==> src/rtl/sram_burst_master.sv <==
// Burst initiator for a single-port byte-enabled SRAM with combinational read data.
// Write beats stream straight to the SRAM; read beats land in a 2-entry credit-managed buffer.
module sram_burst_master #(
  parameter int DATAWIDTH = 32,
  parameter int ADDRWIDTH = 10,
  parameter int LENWIDTH  = 8
) (
  input  logic                 clk,
  input  logic                 rst,
  input  logic                 cmd_valid,
  output logic                 cmd_ready,
  input  logic                 cmd_write,
  input  logic [ADDRWIDTH-1:0] cmd_addr,
  input  logic [LENWIDTH-1:0]  cmd_len,
  input  logic [3:0]           cmd_be,
  input  logic                 wr_valid,
  output logic                 wr_ready,
  input  logic [DATAWIDTH-1:0] wr_data,
  output logic                 rd_valid,
  input  logic                 rd_ready,
  output logic [DATAWIDTH-1:0] rd_data,
  output logic                 rd_last,
  output logic                 busy,
  output logic                 sram_cs,
  output logic [3:0]           sram_we,
  output logic [ADDRWIDTH-1:0] sram_addr,
  output logic [DATAWIDTH-1:0] sram_wdata,
  input  logic [DATAWIDTH-1:0] sram_rdata
);

  typedef enum logic [1:0] {IDLE, WRITE, READ} state_t;

  state_t               state, state_nxt;
  logic [ADDRWIDTH-1:0] cur_addr;
  logic [LENWIDTH-1:0]  remain;
  logic [3:0]           be_r;
  logic [1:0]           credits;
  logic                 cap_pend, cap_last;
  logic [DATAWIDTH-1:0] buf_data [2];
  logic                 buf_last [2];
  logic                 wptr, rptr;
  logic [1:0]           count;

  logic cmd_fire, wr_fire, pop, rd_issue, beat, last_beat;

  assign cmd_fire  = cmd_valid & cmd_ready;
  assign wr_fire   = wr_valid & wr_ready;
  assign pop       = rd_valid & rd_ready;
  // A pop on this edge frees a slot that the same edge may already reuse.
  assign rd_issue  = (state == READ) && ((credits != 2'd0) || pop);
  assign beat      = wr_fire | rd_issue;
  assign last_beat = beat && (remain == '0);

  always_ff @(posedge clk or posedge rst) begin
    if (rst) state <= IDLE;
    else     state <= state_nxt;
  end

  always_comb begin
    state_nxt = state;
    cmd_ready = 1'b0;
    wr_ready  = 1'b0;
    case (state)
      IDLE: begin
        cmd_ready = 1'b1;
        if (cmd_valid) state_nxt = cmd_write ? WRITE : READ;
      end
      WRITE: begin
        wr_ready = 1'b1;
        if (last_beat) state_nxt = IDLE;
      end
      READ: begin
        if (last_beat) state_nxt = IDLE;
      end
      default: state_nxt = IDLE;
    endcase
  end

  always_ff @(posedge clk or posedge rst) begin
    if (rst) begin
      cur_addr   <= '0;
      remain     <= '0;
      be_r       <= '0;
      credits    <= 2'd2;
      cap_pend   <= 1'b0;
      cap_last   <= 1'b0;
      sram_cs    <= 1'b0;
      sram_we    <= '0;
      sram_addr  <= '0;
      sram_wdata <= '0;
    end else begin
      if (cmd_fire) begin
        cur_addr <= cmd_addr;
        remain   <= cmd_len;
        be_r     <= cmd_be;
      end else if (beat) begin
        cur_addr <= cur_addr + 1'b1;
        if (remain != '0) remain <= remain - 1'b1;
      end
      credits  <= credits + {1'b0, pop} - {1'b0, rd_issue};
      cap_pend <= rd_issue;
      if (rd_issue) cap_last <= (remain == '0);
      // Zero byte enables still consume write beats but never select the SRAM.
      sram_cs <= (wr_fire && (be_r != 4'd0)) || rd_issue;
      sram_we <= wr_fire ? be_r : 4'd0;
      if (beat)    sram_addr  <= cur_addr;
      if (wr_fire) sram_wdata <= wr_data;
    end
  end

  always_ff @(posedge clk or posedge rst) begin
    if (rst) begin
      wptr  <= 1'b0;
      rptr  <= 1'b0;
      count <= 2'd0;
    end else begin
      if (cap_pend) wptr <= ~wptr;
      if (pop)      rptr <= ~rptr;
      count <= count + {1'b0, cap_pend} - {1'b0, pop};
    end
  end

  always_ff @(posedge clk) begin
    if (cap_pend) begin
      buf_data[wptr] <= sram_rdata;
      buf_last[wptr] <= cap_last;
    end
  end

  assign rd_valid = (count != 2'd0);
  assign rd_data  = rd_valid ? buf_data[rptr] : '0;
  assign rd_last  = rd_valid & buf_last[rptr];
  assign busy     = (state != IDLE) || rd_valid;

endmodule

==> config.mk <==
export PLATFORM = ihp-sg13g2
export DESIGN_NAME = sram_burst_master
export DESIGN_NICKNAME = d
export VERILOG_FILES = /design/src/rtl/sram_burst_master.sv
export SDC_FILE = /design/constraint.sdc
export NUM_CORES = 1
export LEC_CHECK = 0
export BUFFER_PORTS_ARGS = -buffer_cell sg13g2_buf_2
export CAP_MARGIN = 20
export CORE_MARGIN = 17
export CORE_UTILIZATION = 58
export DETAILED_ROUTE_END_ITERATION = 10
export PLACE_DENSITY = 0.88
export SYNTH_ARGS = -nofsm -noshare
export SYNTH_HDL_FRONTEND = slang
export SYNTH_SLANG_ARGS = --single-unit
==> constraint.sdc <==
create_clock -name clk -period 3.64 [get_ports clk]
set_input_delay 0.364 -clock clk [delete_from_list [all_inputs] [get_ports clk]]
set_output_delay 0.364 -clock clk [all_outputs]
set_load 0.005 [all_outputs]
==> flow_summary.toml <==
[floorplan]
dieWidth_um = 176.8
io_pins = 176
die_h_um = 176.8
core_sq_um = 19870
rows = 37
nWellTaps = 0
initial_core_util = 0.5949
dieArea_sq_um = 31240

[clock_tree]
cts_resized = 0
clock-root-buffer = "buf_8"
clkSinkCount = 145
cts_buffers = 49
clock_path_buffers = 3
cts.clk_slew.worst_paths_ns = 0.02
cts_hold_buf = 0
cts_tree = "done"
cts_setup_buffers = 0
clock_latency_ns = 0.36
htreeDepth = 5

[setup_path]
worstSetupPathType = "register to output port"
worstPathRequired_ns = 3.28
crit_path_start_kind = "register"
slowest_delay_ns = 0.26
cp.arrival_ns = 1.76
crit_family = "buffers and inverters"
startpoint = "rptr"
reg2reg_to = "remain[6]"
regToRegSetupSlack_ns = 2.04
cp_num_cells = 8
rr_startpoint = "count[1]"
end_kind = "output port"
worst-path-buf-inv = 6
cp_common_cell = "buf_1"
reg2reg_depth = 7
critPathCapture = "rd_data[15]"
cp_max_fo = 8
crit_chain = "buf_1 > buf_1 > buf_1 > buf_1 > buf_1 > nand2b_1 > a21oi_1 > buf_2"
cp_slowest_cell = "dfrbpq_1"

[placement]
dp_hpwl_mm = 18.21
io_buffers = 175
place.gp.congestion = 0.5430

[sta]
tns_ns = 0
fin_crit_ns = 2.123
skew_ns = 0.006296
slew_headroom = 0.8431
slew_violations = 0
setup_viol = 0
final.period_utilization = 0.5834
drv_fanout = 1
final-hold-violation-count = 0
fmax_ghz = 0.4709
worst_pin_slew_ns = 0.3935
whs_ns = 0.1653
rsz0062_at_grt = "no"

[power_and_ir_drop]
pwr-share-seq = 0.523
vdd_drop_max_uv = 5577
p_sw_uw = 1455
p_per_area_nw_per_um2 = 435.1
p_sw_frac = 0.2164
pwr-share-comb = 0.200
p_clk_frac = 0.278
intPower_uw = 5268
p_leak_uw = 0.4135

[synthesis]
ys_types = 33
synth_top_area_cell = "dfrbpq_1"
netlist_top_cells_area = "dfrbpq_1 60%, mux2_1 17%, a21oi_1 4.0%"
synth_top_area_frac = 0.6009
synth_ff_type = "dfrbpq_1"
synth_area_sq_um = 11820
synth_seq_cells = 145
synthCells = 551
yosys_warnings = 1
ys_seq_area_frac = 0.6009
avgSynthCellArea_sq_um = 21.45

[cells_and_area]
layout-drive-gt1-share = 0.2661
num-nets-final = 947
antenna_cells = 0
areaGrowthSynthToFinish_pct = 30.71

[route]
num_vias = 4962
dr.pass1.iters = 4
totalWireLength_mm = 23.41
drt-wirelength-per-cell_um = 26.96
ant_nets = 0
post-route-drc-count = 0
viasPerCell = 5.717
drt_iter0_drc = 246

[global_routing]
grt_overflow = 0
antenna_found_initial = 0
grt_max_degree = 17
grt_pass1_vias = 5306
grt_pass1_wl_mm = 36.36
grt_use_total = 0.1007

[status]
violations = "fanout limit"
status = "finished, violations left"

[flow_run]
drv_cap = 0

[hold_path]
hold_class = "primary input to register"
-- power by group through the flow --
stage          sequential, uW  combinational (uW)  clock, uW
2_1_floorplan            3420                 913          0
3_3_place_gp             3490                1270          0
3_5_place_dp             3530                1330          0
4_1_cts                  3520                1350       1880
5_1_grt                  3570                1470       1960
6_report                 3510                1340       1870
-- worst min path at each step --
stage	start	end	slack, ns	cells after the start
3_3_place_gp	be_r[2]	sram_we[2]	0.28	1
6_report	cmd_addr[2]	cur_addr[2]	0.17	3
4_1_cts	cmd_addr[3]	cur_addr[3]	0.15	3
3_5_place_dp	be_r[0]	sram_we[0]	0.28	1
5_1_grt	cmd_addr[2]	cur_addr[2]	0.15	3
2_1_floorplan	be_r[3]	sram_we[3]	0.26	1
-- stage by stage --
step	setup WS (ns)	power [uW]	instance area [sq um]	std cells	utilization
3_5_place_dp	1.928	4857	13870	804	0.6978
6_report	1.517	6723	15450	868	0.7776
4_1_cts	1.523	6751	15450	868	0.7776
2_1_floorplan	1.697	4328	12290	616	-
3_3_place_gp	2.034	4759	13870	804	0.6978
5_1_grt	1.339	7006	15450	868	0.7776
-- tightest hold or removal path: stages --
cell and delay, ns:
buf_2 0.06, nand2_1 0.03, o21ai_1 0.04
-- cells in the mapped netlist (6+ instances only) --
master and n:
dfrbpq_1 145, mux2_1 110, a21oi_1 52, nand2_1 51
nand2b_1 38, o21ai_1 30, buf_1 20, inv_1 13
buf_2 12, nor2_1 11, xor2_1 7, and2_1 6
-- cells in the final DEF (no fill, tap or decap), drive strengths merged, types with 2 or more instances in the layout --
| cell | netlist | layout |
|---|---|---|
| nor4 | 3 | 3 |
| xor2 | 7 | 7 |
| nor2b | 6 | 6 |
| dfrbpq | 145 | 145 |
| and2 | 6 | 6 |
| a21o | 2 | 2 |
| nand3b | 3 | 3 |
| o21ai | 30 | 30 |
| a22oi | 4 | 4 |
| xnor2 | 5 | 5 |
| nor3 | 5 | 5 |
| mux2 | 110 | 110 |
| tiehi | 1 | 66 |
| inv | 14 | 29 |
| nor2 | 14 | 14 |
| a21oi | 52 | 52 |
| buf | 39 | 276 |
| nand2b | 38 | 38 |
| nand2 | 52 | 52 |
| a221oi | 3 | 3 |
| nand3 | 5 | 5 |
| or4 | 2 | 2 |
| nand4 | 3 | 3 |
-- layout make-up --
class | instances | area, sq um
fill | 754 | 4420
timing repair buffer | 227 | 1965
tie | 66 | 479.0
clock buffer | 49 | 1504
multi-input combinational | 352 | 4229
clock inverter | 15 | 81.65
inverter | 14 | 88.91
sequential | 145 | 7103
-- cells by family after synthesis --
logic type                after synthesis  synth area share
DFF                                   145            0.6009
other                                   1         0.0006140
buffers and inverters                  53           0.04068
muxes                                 110            0.1688
AOI/OAI and AO/OA                      91           0.07259
and+or+nand+nor                       139            0.1016
xor gates and xnor gates               12           0.01474
-- registers in the layout (all words and copies together), names as in the netlist, 4 cells and up --
name and count:
remain 8, sram_addr 10, sram_we 4, cur_addr 10
sram_wdata 32, buf_data 64, be_r 4
-- per-layer routing --
| metal | GRT usage | wire length (um) | vias to the layer above |
|---|---|---|---|
| Metal1 | - | - | 2564 |
| Metal2 | 0.2691 | 13490 | 2308 |
| Metal3 | 0.1468 | 9481 | 90 |
| Metal4 | 0.0007223 | 433 | 0 |
| Metal5 | 0 | 0 | - |
Power figures use the tool's default switching activity.
